## config.mk

```make
export PLATFORM = asap7
export DESIGN_NAME = boothmul_r4
export DESIGN_NICKNAME = d
export VERILOG_FILES = /design/src/rtl/boothmul_r4.sv
export SDC_FILE = /design/constraint.sdc
export NUM_CORES = 1
export LEC_CHECK = 0
export ABC_AREA = 1
export BUFFER_PORTS_ARGS = -buffer_cell BUFx2_ASAP7_75t_R
export CORE_MARGIN = 1
export CORE_UTILIZATION = 45
export CORNER = WC
export DETAILED_ROUTE_END_ITERATION = 6
export PLACE_DENSITY = 0.7
export SLEW_MARGIN = 15
export SYNTH_ARGS = -nofsm -noshare
export SYNTH_HDL_FRONTEND = slang
export SYNTH_SLANG_ARGS = --single-unit
```

## constraint.sdc

```tcl
# times in ps, capacitances in fF
create_clock -name clk -period 726 [get_ports clk]
set_clock_uncertainty 5 [all_clocks]
set_input_delay 36.3 -clock clk [delete_from_list [all_inputs] [get_ports clk]]
set_output_delay 36.3 -clock clk [all_outputs]
set_load 2 [all_outputs]
```

## src/rtl/boothmul_r4.sv

```systemverilog
`default_nettype none
// ============================================================================
// Module   : boothmul_r4
// Purpose  : Sequential radix-4 Booth multiplier, signed or unsigned operands,
//            full-width exact product. One Booth digit retired per clock.
// Revision : 1.0 - initial release
// ----------------------------------------------------------------------------
// Ports
//   clk   in   1               rising-edge clock
//   rst_n in   1               synchronous active-low reset
//   arm   in   1               level request, held high for the whole operation
//   uns   in   1               1 = unsigned operands, 0 = two's complement
//   a1    in   A1_LEN          multiplicand (sampled at load)
//   a2    in   A2_LEN          multiplier   (sampled at load)
//   outn  out  A1_LEN+A2_LEN   registered product
//   fin   out  1               registered, high while outn is valid
// Configuration
//   BOOTHMUL_R4_EARLY_EN  when defined, CALC finishes early as soon as the
//                         remaining multiplier digits are all zero.
// ============================================================================
module boothmul_r4 #(
  parameter int A1_LEN = 32,
  parameter int A2_LEN = 32
) (
  input  logic                     clk,
  input  logic                     rst_n,
  input  logic                     arm,
  input  logic                     uns,
  input  logic [A1_LEN-1:0]        a1,
  input  logic [A2_LEN-1:0]        a2,
  output logic [A1_LEN+A2_LEN-1:0] outn,
  output logic                     fin
);

  localparam int ITER = A2_LEN / 2 + 1;
  // Multiplier field: always holds at least one extension bit, so an
  // unsigned operand is never seen as negative by the recoder.
  localparam int MW   = 2 * ITER;
  // Accumulator field: +/-2A plus the geometric tail of earlier partial
  // sums (up to 8/3 |A|) must fit without wrapping.
  localparam int AW   = A1_LEN + 3;
  // P = {accumulator, multiplier, bit below the multiplier}
  localparam int PW   = AW + MW + 1;
  localparam int OW   = A1_LEN + A2_LEN;
  localparam int CW   = $clog2(ITER + 1);

  localparam logic [CW-1:0] C_LAST = CW'(ITER - 1);

  typedef enum logic [1:0] {
    S_IDLE = 2'd0,
    S_CALC = 2'd1,
    S_DONE = 2'd2
  } state_t;

  state_t          r_state;
  logic [PW-1:0]   r_p;
  logic [AW-1:0]   r_a;
  logic [AW-1:0]   r_neg_a;
  logic [CW-1:0]   r_cnt;

  logic [AW-1:0]   w_a_ext;
  logic [MW-1:0]   w_m_ext;
  logic [AW-1:0]   w_add;
  logic [PW-1:0]   w_sum;
  logic [PW-1:0]   w_step;

  // Operand extension: zero for unsigned, sign for two's complement.
  assign w_a_ext = uns ? {{(AW - A1_LEN){1'b0}}, a1}
                       : {{(AW - A1_LEN){a1[A1_LEN-1]}}, a1};
  assign w_m_ext = uns ? {{(MW - A2_LEN){1'b0}}, a2}
                       : {{(MW - A2_LEN){a2[A2_LEN-1]}}, a2};

  // Booth digit recode from the low three bits of P.
  always_comb begin
    w_add = '0;
    case (r_p[2:0])
      3'b001, 3'b010: w_add = r_a;
      3'b011:         w_add = {r_a[AW-2:0], 1'b0};
      3'b100:         w_add = {r_neg_a[AW-2:0], 1'b0};
      3'b101, 3'b110: w_add = r_neg_a;
      default:        w_add = '0;
    endcase
  end

  // Partial product lands on the accumulator field only.
  assign w_sum  = r_p + {w_add, {(MW + 1){1'b0}}};
  assign w_step = $unsigned($signed(w_sum) >>> 2);

`ifdef BOOTHMUL_R4_EARLY_EN
  logic [CW-1:0]   w_rem;
  logic [PW-1:0]   w_mask;
  logic            w_early;
  logic [PW-1:0]   w_skip;

  assign w_rem = CW'(ITER) - r_cnt;

  // Unconsumed multiplier bits sit in P[2*rem:1]; P[0] is the bit below.
  always_comb begin
    w_mask = '0;
    for (int i = 0; i <= MW; i++) begin
      if (i <= 2 * int'(w_rem)) w_mask[i] = 1'b1;
    end
  end

  // All-equal tail means every remaining digit recodes to zero, so the
  // rest of the operation collapses to a single arithmetic shift.
  assign w_early = ((r_p & w_mask) == '0) || ((r_p & w_mask) == w_mask);
  assign w_skip  = $unsigned($signed(r_p) >>> {w_rem, 1'b0});
`endif

  always_ff @(posedge clk) begin
    if (!rst_n) begin
      r_state <= S_IDLE;
      r_p     <= '0;
      r_a     <= '0;
      r_neg_a <= '0;
      r_cnt   <= '0;
      outn    <= '0;
      fin     <= 1'b0;
    end else if (!arm) begin
      r_state <= S_IDLE;
      fin     <= 1'b0;
    end else begin
      case (r_state)
        S_IDLE: begin
          r_p     <= {{AW{1'b0}}, w_m_ext, 1'b0};
          r_a     <= w_a_ext;
          r_neg_a <= -w_a_ext;
          r_cnt   <= '0;
          fin     <= 1'b0;
          r_state <= S_CALC;
        end
        S_CALC: begin
`ifdef BOOTHMUL_R4_EARLY_EN
          if (w_early) begin
            r_p     <= w_skip;
            outn    <= w_skip[OW:1];
            fin     <= 1'b1;
            r_state <= S_DONE;
          end else begin
            r_p   <= w_step;
            r_cnt <= r_cnt + CW'(1);
            if (r_cnt == C_LAST) begin
              outn    <= w_step[OW:1];
              fin     <= 1'b1;
              r_state <= S_DONE;
            end
          end
`else
          r_p   <= w_step;
          r_cnt <= r_cnt + CW'(1);
          if (r_cnt == C_LAST) begin
            outn    <= w_step[OW:1];
            fin     <= 1'b1;
            r_state <= S_DONE;
          end
`endif
        end
        S_DONE: begin
          fin <= 1'b1;
        end
        default: begin
          r_state <= S_IDLE;
          fin     <= 1'b0;
        end
      endcase
    end
  end

endmodule
`default_nettype wire

```

==> results of run 1 <==
[critical path: stages (launching register included)]
cell,delay [ps]
DFFHQNx2,123
XNOR2x1,46
BUFx6f,36
NOR2x2,20
BUFx12f,36
AOI22x1,32
NAND2x2,29
XOR2x2,54
NOR2x1,34
AND2x2,38
INVx1,13
OAI21x1,33
AOI21x1,44
OAI21x1,37
AND2x2,41
NOR2x1,24
AOI21x1,21
[worst max path at each step]
stage / endpoint / cells past startpoint / from / slack (ps)
CTS: r_p[53] / 15 / r_p[0] / -2
global route: r_p[53] / 15 / r_p[0] / -5
global placement: outn[62] / 14 / r_p[0] / -11
detailed placement: outn[62] / 14 / r_p[0] / -25
finish: outn[62] / 16 / r_p[0] / 17
floorplan: r_p[53] / 16 / r_p[0] / 28
[synth_stat cells (35+ instances only)]
cell | count | area [um2]
BUFx2 | 110 | 8.02
AO21x1 | 88 | 7.70
OAI21x1 | 117 | 13.6
OA211x2 | 35 | 4.08
NAND2x1 | 97 | 8.49
NAND2x2 | 36 | 5.25
OA21x2 | 113 | 11.5
AOI21x1 | 126 | 14.7
DFFHQNx1 | 205 | 59.8
OR3x1 | 43 | 3.76
NOR2x1 | 134 | 11.7
INVx1 | 330 | 14.4
AND2x2 | 44 | 3.85
[state kept, by name, summed over array words and instances, names as in the netlist]
signal / count
r_state: 2
r_cnt: 5
outn: 64
fin: 1
r_a: 33
r_p: 68
r_neg_a: 32
[logic make-up after synthesis]
kind of cell	Yosys count
compound gates	579
flops	205
xor+xnor	32
buf+inv	469
fa+ha+maj	2
simple gates	441
[report_power, final]
group	internal (mW)	leakage [nW]	switching (mW)
Clock	0.140	129	0.0974
Combinational	0.0513	2570	0.0618
Sequential	0.276	540	0.00651
[final cells by class]
type	count	area, um2	share of cell area
Inverter	342	15.3	0.0639
Tap cell	156	4.55	0.0190
Multi-Input combinational cell	1055	117	0.489
Clock inverter	1	0.0729	0.000305
Clock buffer	44	6.90	0.0289
Sequential cell	205	59.8	0.250
Timing Repair Buffer	466	35.5	0.148
[per-stage QoR]
step | setup WS (ps) | cell area, um2 | power [mW]
3_3_place_gp | -11.1 | 208 | 0.381
5_1_grt | -4.88 | 239 | 0.655
6_report | 17.4 | 239 | 0.637
4_1_cts | -1.82 | 234 | 0.634
3_5_place_dp | -24.5 | 208 | 0.382
2_1_floorplan | 27.9 | 201 | 0.372
[layer usage]
metal / part of all wire / track usage / vias to the layer above
M7: 0 / 0 / -
M6: 0 / 0 / 0
M5: 0.023 / 0.0185 / 0
M4: 0.086 / 0.0191 / 109
M3: 0.47 / 0.205 / 784
M2: 0.42 / 0.269 / 8444
M1: - / - / 6298
[what timing repair did]
item / in CTS / in global routing
setup buffers: 15 / 37
endpoints found under the hold margin: 115 / 12
resized for setup: 5 / 31
endpoints found under the setup margin: 37 / 39
hold buffers: 240 / 11
pin swaps: 8 / 37
gates cloned: 1 / 0
==> results.md, run 1 <==
- Worst Setup Start Kind: register
- R2R Setup Slk: 17 ps
- Post-Syn Nets: 1,797
- Worst hold start: a1[14]
- Synthesized flop and latch total: 205
- Crit path kind: register to register
- WHS Endpoint: r_neg_a[14]
- Unrepaired setup endpoints after global routing: yes
- Row count: 78
- Core footprint: 445 um2
- Area grow syn2layout: 18.8%
- Area share of and/or/nand/nor cells after synthesis: 0.222
- Total number of vias: approximately 16,000
- Final period util: 0.976
- Area of the die: 536 um2
- Layout cell share with drive strength beyond 1: 0.398
- Drt pass-1 iters: 6
- Die Y: 23.1 um
- Sink Count: 205
- Placed cell count: 1,920
- M4 WL post-DR: 408 um
- VDD IR max: 0.00118 V
- GRT Overall Usage: 0.105
- Synth cell types: 43
- Mapped cell area: 201 um2
- Hold path cells: 6
- Adder-Cell Fraction of Synth Area: 0.00167
- DRC: 0
- Asr flop ratio synth: 0
- CTS Buf Count: 26
- Core Util, Final: 0.538
- Pin slew with the least headroom to its limit: ~240 ps
- Root buffer cell: BUFx4
- Pins Over Slew Limit: 0
- N_diodes: 0
- Pleak: 3240 nW
- DRT iter0 DRCs: 246
- First-pass GRT wire length: 7370 um
- P per Cell Area: 2670 nW/um2
- Largest net degree at the start of global routing: 64
- Worst-Skew Late Latency: 148 ps
- Syn Inst Count: ~1,700
- H-tree Lvls: 1
- XOR/XNOR Fraction of Synth Area: 0.0258
- Hold Vio Cnt, Final: 0
- I/O pin cnt: approximately 130
- M3 wire len: 2220 um
- Outcome: complete, no violations
- Finish-stage setup viols: 0
- Crit path max fanout: 25
- Relative slew slack: 0.265
- Post-Route WL: ~4700 um
- Data arrival, critical path: roughly 820 ps
- Vias/cell: just under 7
- Die Wd: 23.1 um
- Prevailing post-synth register cell: DFFHQNx1
- Syn avg cell area: about 0.12 um2
- Tmin final: 709 ps
- Clock-pin slew on the worst setup and hold paths: between 20 and 25 ps
- Seq/Total Area, Yosys: 0.297
- Vias in the first global route: 14,400
- Largest family of logic cells by synthesized area: compound AO/OA/AOI/OAI gates
- Most frequent cells in the layout: 437 x BUFx2, 323 x INVx1, 204 x DFFHQNx1
- M2 Routed Length: 1990 um
- Per-cell routed wire length: 2.09 um
- Non-filler cells in the finished layout: around 2,300
- Max cap viols: 0
- R2R Path Start: r_p[0]
- Worst path required time: 838 ps
- Layout filler cell count: 2,343
- Maximum clock path buffer count: 3
- Port Buf Inserts: 132
- Worst Reg-to-Reg Cells: 16
- Yosys warns: 1
- Fin nets: between 2,000 and 2,500
- R2R Path End: outn[62]
- Hold WC Path Type: input port to register
- Hpwl dp: between 3000 and 4000 um
- Post-route ant nets: 0
- Commonest non-fill, non-tap cell in the layout: BUFx2
- Fin Setup TNS: 0 ps
- Post-synthesis compound-gate area fraction: 0.325
- Crit end category: register
- CTS tree: built
- FMAX: 1410 MHz
- RD Place Congestion: 0.573
- Hold Slack: 7.42 ps
- Initial Util: 0.453
- Global route total overflow: 0
Note: power is estimated with default switching activity, not from simulation.
==> run 2: changes to the inputs <==
- CTS_BUF_LIST: unset -> BUFx4_ASAP7_75t_R
- TNS_END_PERCENT: unset -> 1
==> results.md, run 2 (same netlist as run 1, synthesis figures left out) <==
- Outcome: complete, no violations (unchanged)
- I/O pin cnt: 133 (unchanged)
- Crit end category: register (unchanged)
- Most frequent cells in the layout: 406 x BUFx2, 323 x INVx1, 204 x DFFHQNx1 (was 437 x BUFx2, 323 x INVx1, 204 x DFFHQNx1)
- Setup ws final: 11.9 ps (was 17.4 ps)
- Crit-path leading delay family: compound AO/OA/AOI/OAI gates (was simple AND/OR/NAND/NOR gates)
- Maximum clock path buffer count: 3 (unchanged)
- Pins Over Slew Limit: 0 (unchanged)
- Core Util, Final: 0.530 (was 0.538)
- Top cell by count, worst path: OAI21x1
- Core footprint: 445 um2 (unchanged)
- Commonest non-fill, non-tap cell in the layout: BUFx2 (unchanged)
- Root buffer cell: BUFx4 (unchanged)
- Die Wd: 23.1 um (unchanged)
- Area grow syn2layout: 17.1% (was 18.8%)
- Hold WC Path Type: input port to register (unchanged)
- Design area: 236 um2 (was 239 um2)
- DRC: 0 (unchanged)
- Clock group share of total power: 0.345 (was 0.373)
- Placed cell count: 1,920 (unchanged)
- Worst path required time: 839 ps (was 838 ps)
- CTS Buf Count: 39 (was 26)
- R2R Path End: r_p[49] (was outn[62])
- Largest net degree at the start of global routing: 64 (unchanged)
- Vias in the first global route: 14,400 (about the same)
- Launch point of the worst path: r_p[0] (unchanged)
- Crit path max fanout: 6 (was 25)
- Worst-Skew Late Latency: 143 ps (was 148 ps)
- N_diodes: 0 (unchanged)
- Total number of vias: 15,700 (was 15,600)
- Layout cell share with drive strength beyond 1: 0.391 (was 0.398)
- Sw Share: 0.275 (was 0.260)
- Placement Cell Area: 208 um2 (unchanged)
- FMAX: 1400 MHz (was 1410 MHz)
- Dpl ws: -24.5 ps (unchanged)
- Data arrival, critical path: 827 ps (was 821 ps)
- Row count: 78 (unchanged)
- VDD IR max: 0.000987 V (was 0.00118 V)
- Worst Setup Start Kind: register (unchanged)
- Initial Util: 0.453 (unchanged)
- Slowest cell on the critical path: DFFHQNx2 (unchanged)
- Hpwl dp: 3500 um (unchanged)
- Clock-pin slew on the worst setup and hold paths: 28 ps (was 24 ps)
- CTS tree: built (unchanged)
- P per Cell Area: 2570 nW/um2 (was 2670 nW/um2)
- Hold path cells: 6 (unchanged)
- GRT Overall Usage: 0.106 (was 0.105)
- Finish-stage setup viols: 0 (unchanged)
- Per-cell routed wire length: 2.08 um (was 2.09 um)
- Area of the die: 536 um2 (unchanged)
- Tmin final: 714 ps (was 709 ps)
- Sequential share of power: 0.468 (was 0.445)
- Vias/cell: 6.93 (was 6.89)
- Port Buf Inserts: 132 (unchanged)
- H-tree Lvls: 2 (was 1)
- Global route total overflow: 0 (unchanged)
- Int Power: 0.436 mW (was 0.468 mW)
- Crit path kind: register to register (unchanged)
- Worst Reg-to-Reg Cells: 17 (was 16)
- Max reg flops: 68 (unchanged)
- Relative slew slack: 0.255 (was 0.265)
- R2R Setup Slk: 12 ps (was 17 ps)
- WHS Endpoint: r_neg_a[5] (was r_neg_a[14])
- Slowest stage delay, CP: 114 ps (was 123 ps)
- Fin nets: 2,152 (was 2,165)
- Worst hold start: a1[5] (was a1[14])
- R2R Path Start: r_p[0] (unchanged)
- Largest Register: r_p (unchanged)
- Worst-path cell chain: NOR2x2 -> NAND2x2 -> BUFx2 -> NOR2x1 -> INVx1 -> OAI21x1 -> OAI21x1 -> NAND2x1 -> NAND2x1 -> INVx2 -> AOI21x1 -> OAI21x1 -> BUFx3 -> AOI21x1 -> XNOR2x2 -> NOR2x1 -> OA21x2 (was XNOR2x1 -> BUFx6f -> NOR2x2 -> BUFx12f -> AOI22x1 -> NAND2x2 -> XOR2x2 -> NOR2x1 -> AND2x2 -> INVx1 -> OAI21x1 -> AOI21x1 -> OAI21x1 -> AND2x2 -> NOR2x1 -> AOI21x1)
- Sink Count: 205 (unchanged)
- WP buf/inv: 4 (was 3)
- Unrepaired setup endpoints after global routing: yes (unchanged)
- Max cap viols: 0 (unchanged)
- Drt pass-1 iters: 4 (was 6)
- Hold Vio Cnt, Final: 0 (unchanged)
- Top flop regs: r_p x68, outn x64, r_a x33 (unchanged)
- Pin slew with the least headroom to its limit: 238 ps (was 235 ps)
- Layout filler cell count: 2,381 (was 2,343)
- Non-filler cells in the finished layout: 2,263 (was 2,269)
- Die Y: 23.1 um (unchanged)
- Crit path depth: 17 (was 16)
- RD Place Congestion: 0.573 (unchanged)
- Combinational share of power: 0.187 (was 0.182)
- Sw power: 0.167 mW (was 0.166 mW)
- DRT iter0 DRCs: 288 (was 246)
- Pleak: 3160 nW (was 3240 nW)
- First-pass GRT wire length: 7330 um (was 7370 um)
- Post-route ant nets: 0 (unchanged)
- Final period util: 0.984 (was 0.976)
- Post-Route WL: 4710 um (was 4740 um)
==> run 2: metrics by stage <==
step           setup TNS (ps)  power [mW]  hold WS (ps)
3_5_place_dp             -194       0.382          71.4
6_report                    0       0.605          14.8
3_3_place_gp            -18.3       0.381          70.5
5_1_grt                  -104       0.625          1.50
4_1_cts                     0       0.604         0.256
2_1_floorplan               0       0.372          42.8
==> run 2: timing repair <==
item / CTS / global route
endpoints found under the hold margin: 115 / 7
hold buffers: 234 / 6
setup buffers: 11 / 26
endpoints found under the setup margin: 37 / 36
pin swaps: 4 / 28
gates resized for setup: 4 / 16
cloned: 0 / 1
==> run 2: cell type report <==
class	count	area, um2	share of cell area
tap	156	4.55	0.0193
timing repair buffer	441	33.5	0.142
sequential	205	59.8	0.254
inverter	342	15.3	0.0649
multi-input combinational	1054	116	0.493
clock buffer	56	5.72	0.0243
clock inverter	9	0.539	0.00229
==> run 2: power by group through the flow <==
stage | Sequential (mW) | Combinational [mW] | Clock [mW]
floorplan | 0.291 | 0.0810 | 0
global placement | 0.292 | 0.0892 | 0
detailed placement | 0.292 | 0.0899 | 0
CTS | 0.283 | 0.110 | 0.211
global route | 0.283 | 0.118 | 0.223
finish | 0.283 | 0.113 | 0.209
==> run 2: worst reg2reg max path, stage by stage (launching register included) <==
cell and delay, ps:
DFFHQNx2 114, NOR2x2 46, NAND2x2 45, BUFx2 40, NOR2x1 19, INVx1 24, OAI21x1 20, OAI21x1 38
NAND2x1 24, NAND2x1 38, INVx2 19, AOI21x1 28, OAI21x1 43, BUFx3 42, AOI21x1 26, XNOR2x2 67
NOR2x1 18, OA21x2 33
==> run 2: how the worst max path moves through the flow <==
| stage | slack, ps | endpoint |
|---|---|---|
| 6_report | 12 | r_p[49] |
| 3_3_place_gp | -11 | outn[62] |
| 4_1_cts | 0.3 | r_p[53] |
| 2_1_floorplan | 28 | r_p[53] |
| 5_1_grt | -10 | r_p[56] |
| 3_5_place_dp | -25 | outn[62] |
==> run 2: metal layers <==
layer	up-vias	routed length [um]	GRT usage
M1	6280	-	-
M2	8390	1960	0.268
M3	889	2170	0.201
M4	132	458	0.0251
M5	0	120	0.0226
M6	0	0	0
M7	-	0	0
==> run 3: changes to the inputs <==
- RECOVER_POWER: unset -> 25
- clock period: 726 -> 680 ps (I/O delays scaled with it)
==> results.md, run 3 (same netlist as run 1, synthesis figures left out) <==
- Outcome: finished, violations left (was complete, no violations)
- Failing checks: setup timing
- Global route total overflow: 0 (unchanged)
- Finish-stage setup viols: 1 (was 0)
- WP buf/inv: 3 (was 4)
- Worst path required time: 786 ps (was 839 ps)
- Die Wd: 23.1 um (unchanged)
- Tmin final: 681 ps (was 714 ps)
- Port Buf Inserts: 132 (unchanged)
- Crit path depth: 16 (was 17)
- Initial Util: 0.453 (unchanged)
- GRT Overall Usage: 0.107 (was 0.106)
- I/O pin cnt: 133 (unchanged)
- Hpwl dp: 3550 um (was 3500 um)
- Commonest non-fill, non-tap cell in the layout: BUFx2 (unchanged)
- Hold WC Path Type: input port to register (unchanged)
- Placement Cell Area: 216 um2 (was 208 um2)
- Drt pass-1 iters: 3 (was 4)
- Worst Setup Start Kind: register (unchanged)
- Sink Count: 205 (unchanged)
- Post-route ant nets: 0 (unchanged)
- Data arrival, critical path: 787 ps (was 827 ps)
- Fin Setup TNS: -1.42 ps (was 0 ps)
- Per-cell routed wire length: 2.01 um (was 2.08 um)
- CTS Buf Count: 39 (unchanged)
- Hold Vio Cnt, Final: 0 (unchanged)
- Largest net degree at the start of global routing: 64 (unchanged)
- H-tree Lvls: 2 (unchanged)
- Relative slew slack: 0.178 (was 0.255)
- Hold path cells: 5 (was 6)
- Layout cell share with drive strength beyond 1: 0.425 (was 0.391)
- First-pass GRT wire length: 7430 um (was 7330 um)
- Pleak: 3340 nW (was 3160 nW)
- Die Y: 23.1 um (unchanged)
- Vias/cell: 6.74 (was 6.93)
- Root buffer cell: BUFx4 (unchanged)
- DRC: 0 (unchanged)
- Worst Reg-to-Reg Cells: 16 (was 17)
- Design area: 244 um2 (was 236 um2)
- VDD IR max: 0.00104 V (was 0.000987 V)
- CTS tree: built (unchanged)
- Most frequent cells in the layout: 517 x BUFx2, 321 x INVx1, 205 x DFFHQNx1 (was 406 x BUFx2, 323 x INVx1, 204 x DFFHQNx1)
- Worst-path cell chain: BUFx6f -> XNOR2x1 -> NOR2x2 -> BUFx12f -> AO21x1 -> OR3x1 -> NAND2x2 -> NOR2x2 -> AND2x2 -> INVx1 -> OAI21x1 -> AOI21x1 -> OAI21x1 -> NOR2x1 -> NOR2x1 -> AOI21x1 (was NOR2x2 -> NAND2x2 -> BUFx2 -> NOR2x1 -> INVx1 -> OAI21x1 -> OAI21x1 -> NAND2x1 -> NAND2x1 -> INVx2 -> AOI21x1 -> OAI21x1 -> BUFx3 -> AOI21x1 -> XNOR2x2 -> NOR2x1 -> OA21x2)
- Crit path max fanout: 25 (was 6)
- Maximum clock path buffer count: 3 (unchanged)
- Crit end category: register (unchanged)
- Row count: 78 (unchanged)
- Sequential share of power: 0.464 (was 0.468)
- Dpl ws: -6.84 ps (was -24.5 ps)
- Total number of vias: 16,000 (was 15,700)
- Slowest stage delay, CP: 82 ps (was 114 ps)
- Layout filler cell count: 2,309 (was 2,381)
- Max cap viols: 0 (unchanged)
- R2R Setup Slk: -1 ps (was 12 ps)
- Fin nets: 2,259 (was 2,152)
- Crit path kind: register to register (unchanged)
- Area of the die: 536 um2 (unchanged)
- Hold Slack: 13.1 ps (was 14.8 ps)
- Largest Register: r_p (unchanged)
- Clock group share of total power: 0.344 (was 0.345)
- Sw power: 0.185 mW (was 0.167 mW)
- Post-layout power: 0.650 mW (was 0.605 mW)
- Clock-pin slew on the worst setup and hold paths: 28 ps (about the same)
- RD Place Congestion: 0.585 (was 0.573)
- Max reg flops: 68 (unchanged)
- Combinational share of power: 0.192 (was 0.187)
- Crit-path leading delay family: simple AND/OR/NAND/NOR gates (was compound AO/OA/AOI/OAI gates)
- Top flop regs: r_p x68, outn x64, r_a x33 (unchanged)
- Vias in the first global route: 14,900 (was 14,400)
- Int Power: 0.461 mW (was 0.436 mW)
- Pins Over Slew Limit: 0 (unchanged)
- N_diodes: 0 (unchanged)
- Final period util: 1.00 (was 0.984)
- Unrepaired setup endpoints after global routing: yes (unchanged)
- FMAX: 1470 MHz (was 1400 MHz)
- Slowest cell on the critical path: DFFHQNx1 (was DFFHQNx2)
- DRT iter0 DRCs: 226 (was 288)
- Sw Share: 0.285 (was 0.275)
- Setup ws final: -1.42 ps (was 11.9 ps)
- Worst-Skew Late Latency: 145 ps (was 143 ps)
- Core footprint: 445 um2 (unchanged)
- P per Cell Area: 2660 nW/um2 (was 2570 nW/um2)
- Post-Route WL: 4770 um (was 4710 um)
- Pin slew with the least headroom to its limit: 263 ps (was 238 ps)
- Area grow syn2layout: 21.3% (was 17.1%)
[run 3: final cells by class]
cell class	instances	area [um2]	share of cell area
Tap cell	156	4.55	0.0186
Timing Repair Buffer	548	41.6	0.170
Multi-Input combinational cell	1054	117	0.477
Inverter	342	15.3	0.0627
Clock inverter	18	1.17	0.00478
Clock buffer	51	5.21	0.0213
Sequential cell	205	59.8	0.245
[run 3: path summary, 6_finish.rpt]
kind                endpoint       start
setup / recovery    outn[60]      r_p[1]
hold / removal       r_p[14]      a2[13]
setup reg to reg    outn[60]      r_p[1]
hold reg to reg   r_neg_a[9]  r_neg_a[9]
[run 3: power groups by stage]
stage	Clock (mW)	Sequential (mW)	Combinational, mW
final	0.223	0.302	0.125
after global routing	0.237	0.302	0.131
after CTS	0.226	0.302	0.121
after detailed placement	0	0.312	0.101
after global placement	0	0.311	0.0997
after floorplan	0	0.310	0.0863
[run 3: through the flow]
stage	instances	utilization
floorplan	1728	-
global placement	2020	0.485
detailed placement	2020	0.485
CTS	2339	0.541
global route	2374	0.549
finish	2374	0.549
[run 3: timing repair]
item / in CTS / in global routing
setup endpoints to repair: 12 / 44
resized for setup: 4 / 25
hold buffers: 248 / 17
pin swaps: 8 / 65
setup buffers: 2 / 17
gates cloned: 0 / 1
endpoints found under the hold margin: 114 / 18
[run 3: tightest hold or removal path, cell delays in order]
cell and delay (ps):
BUFx2 19, BUFx2 23, BUFx2 23, OA211x2 35, BUFx2 24
[run 3: layer usage]
layer  routed length [um]  vias up  GRT usage
M7                      0        -          0
M6                      0        0          0
M5                    134        0     0.0231
M4                    431      129     0.0233
M3                   2210      803      0.206
M2                   2000     8578      0.271
M1                      -     6499          -
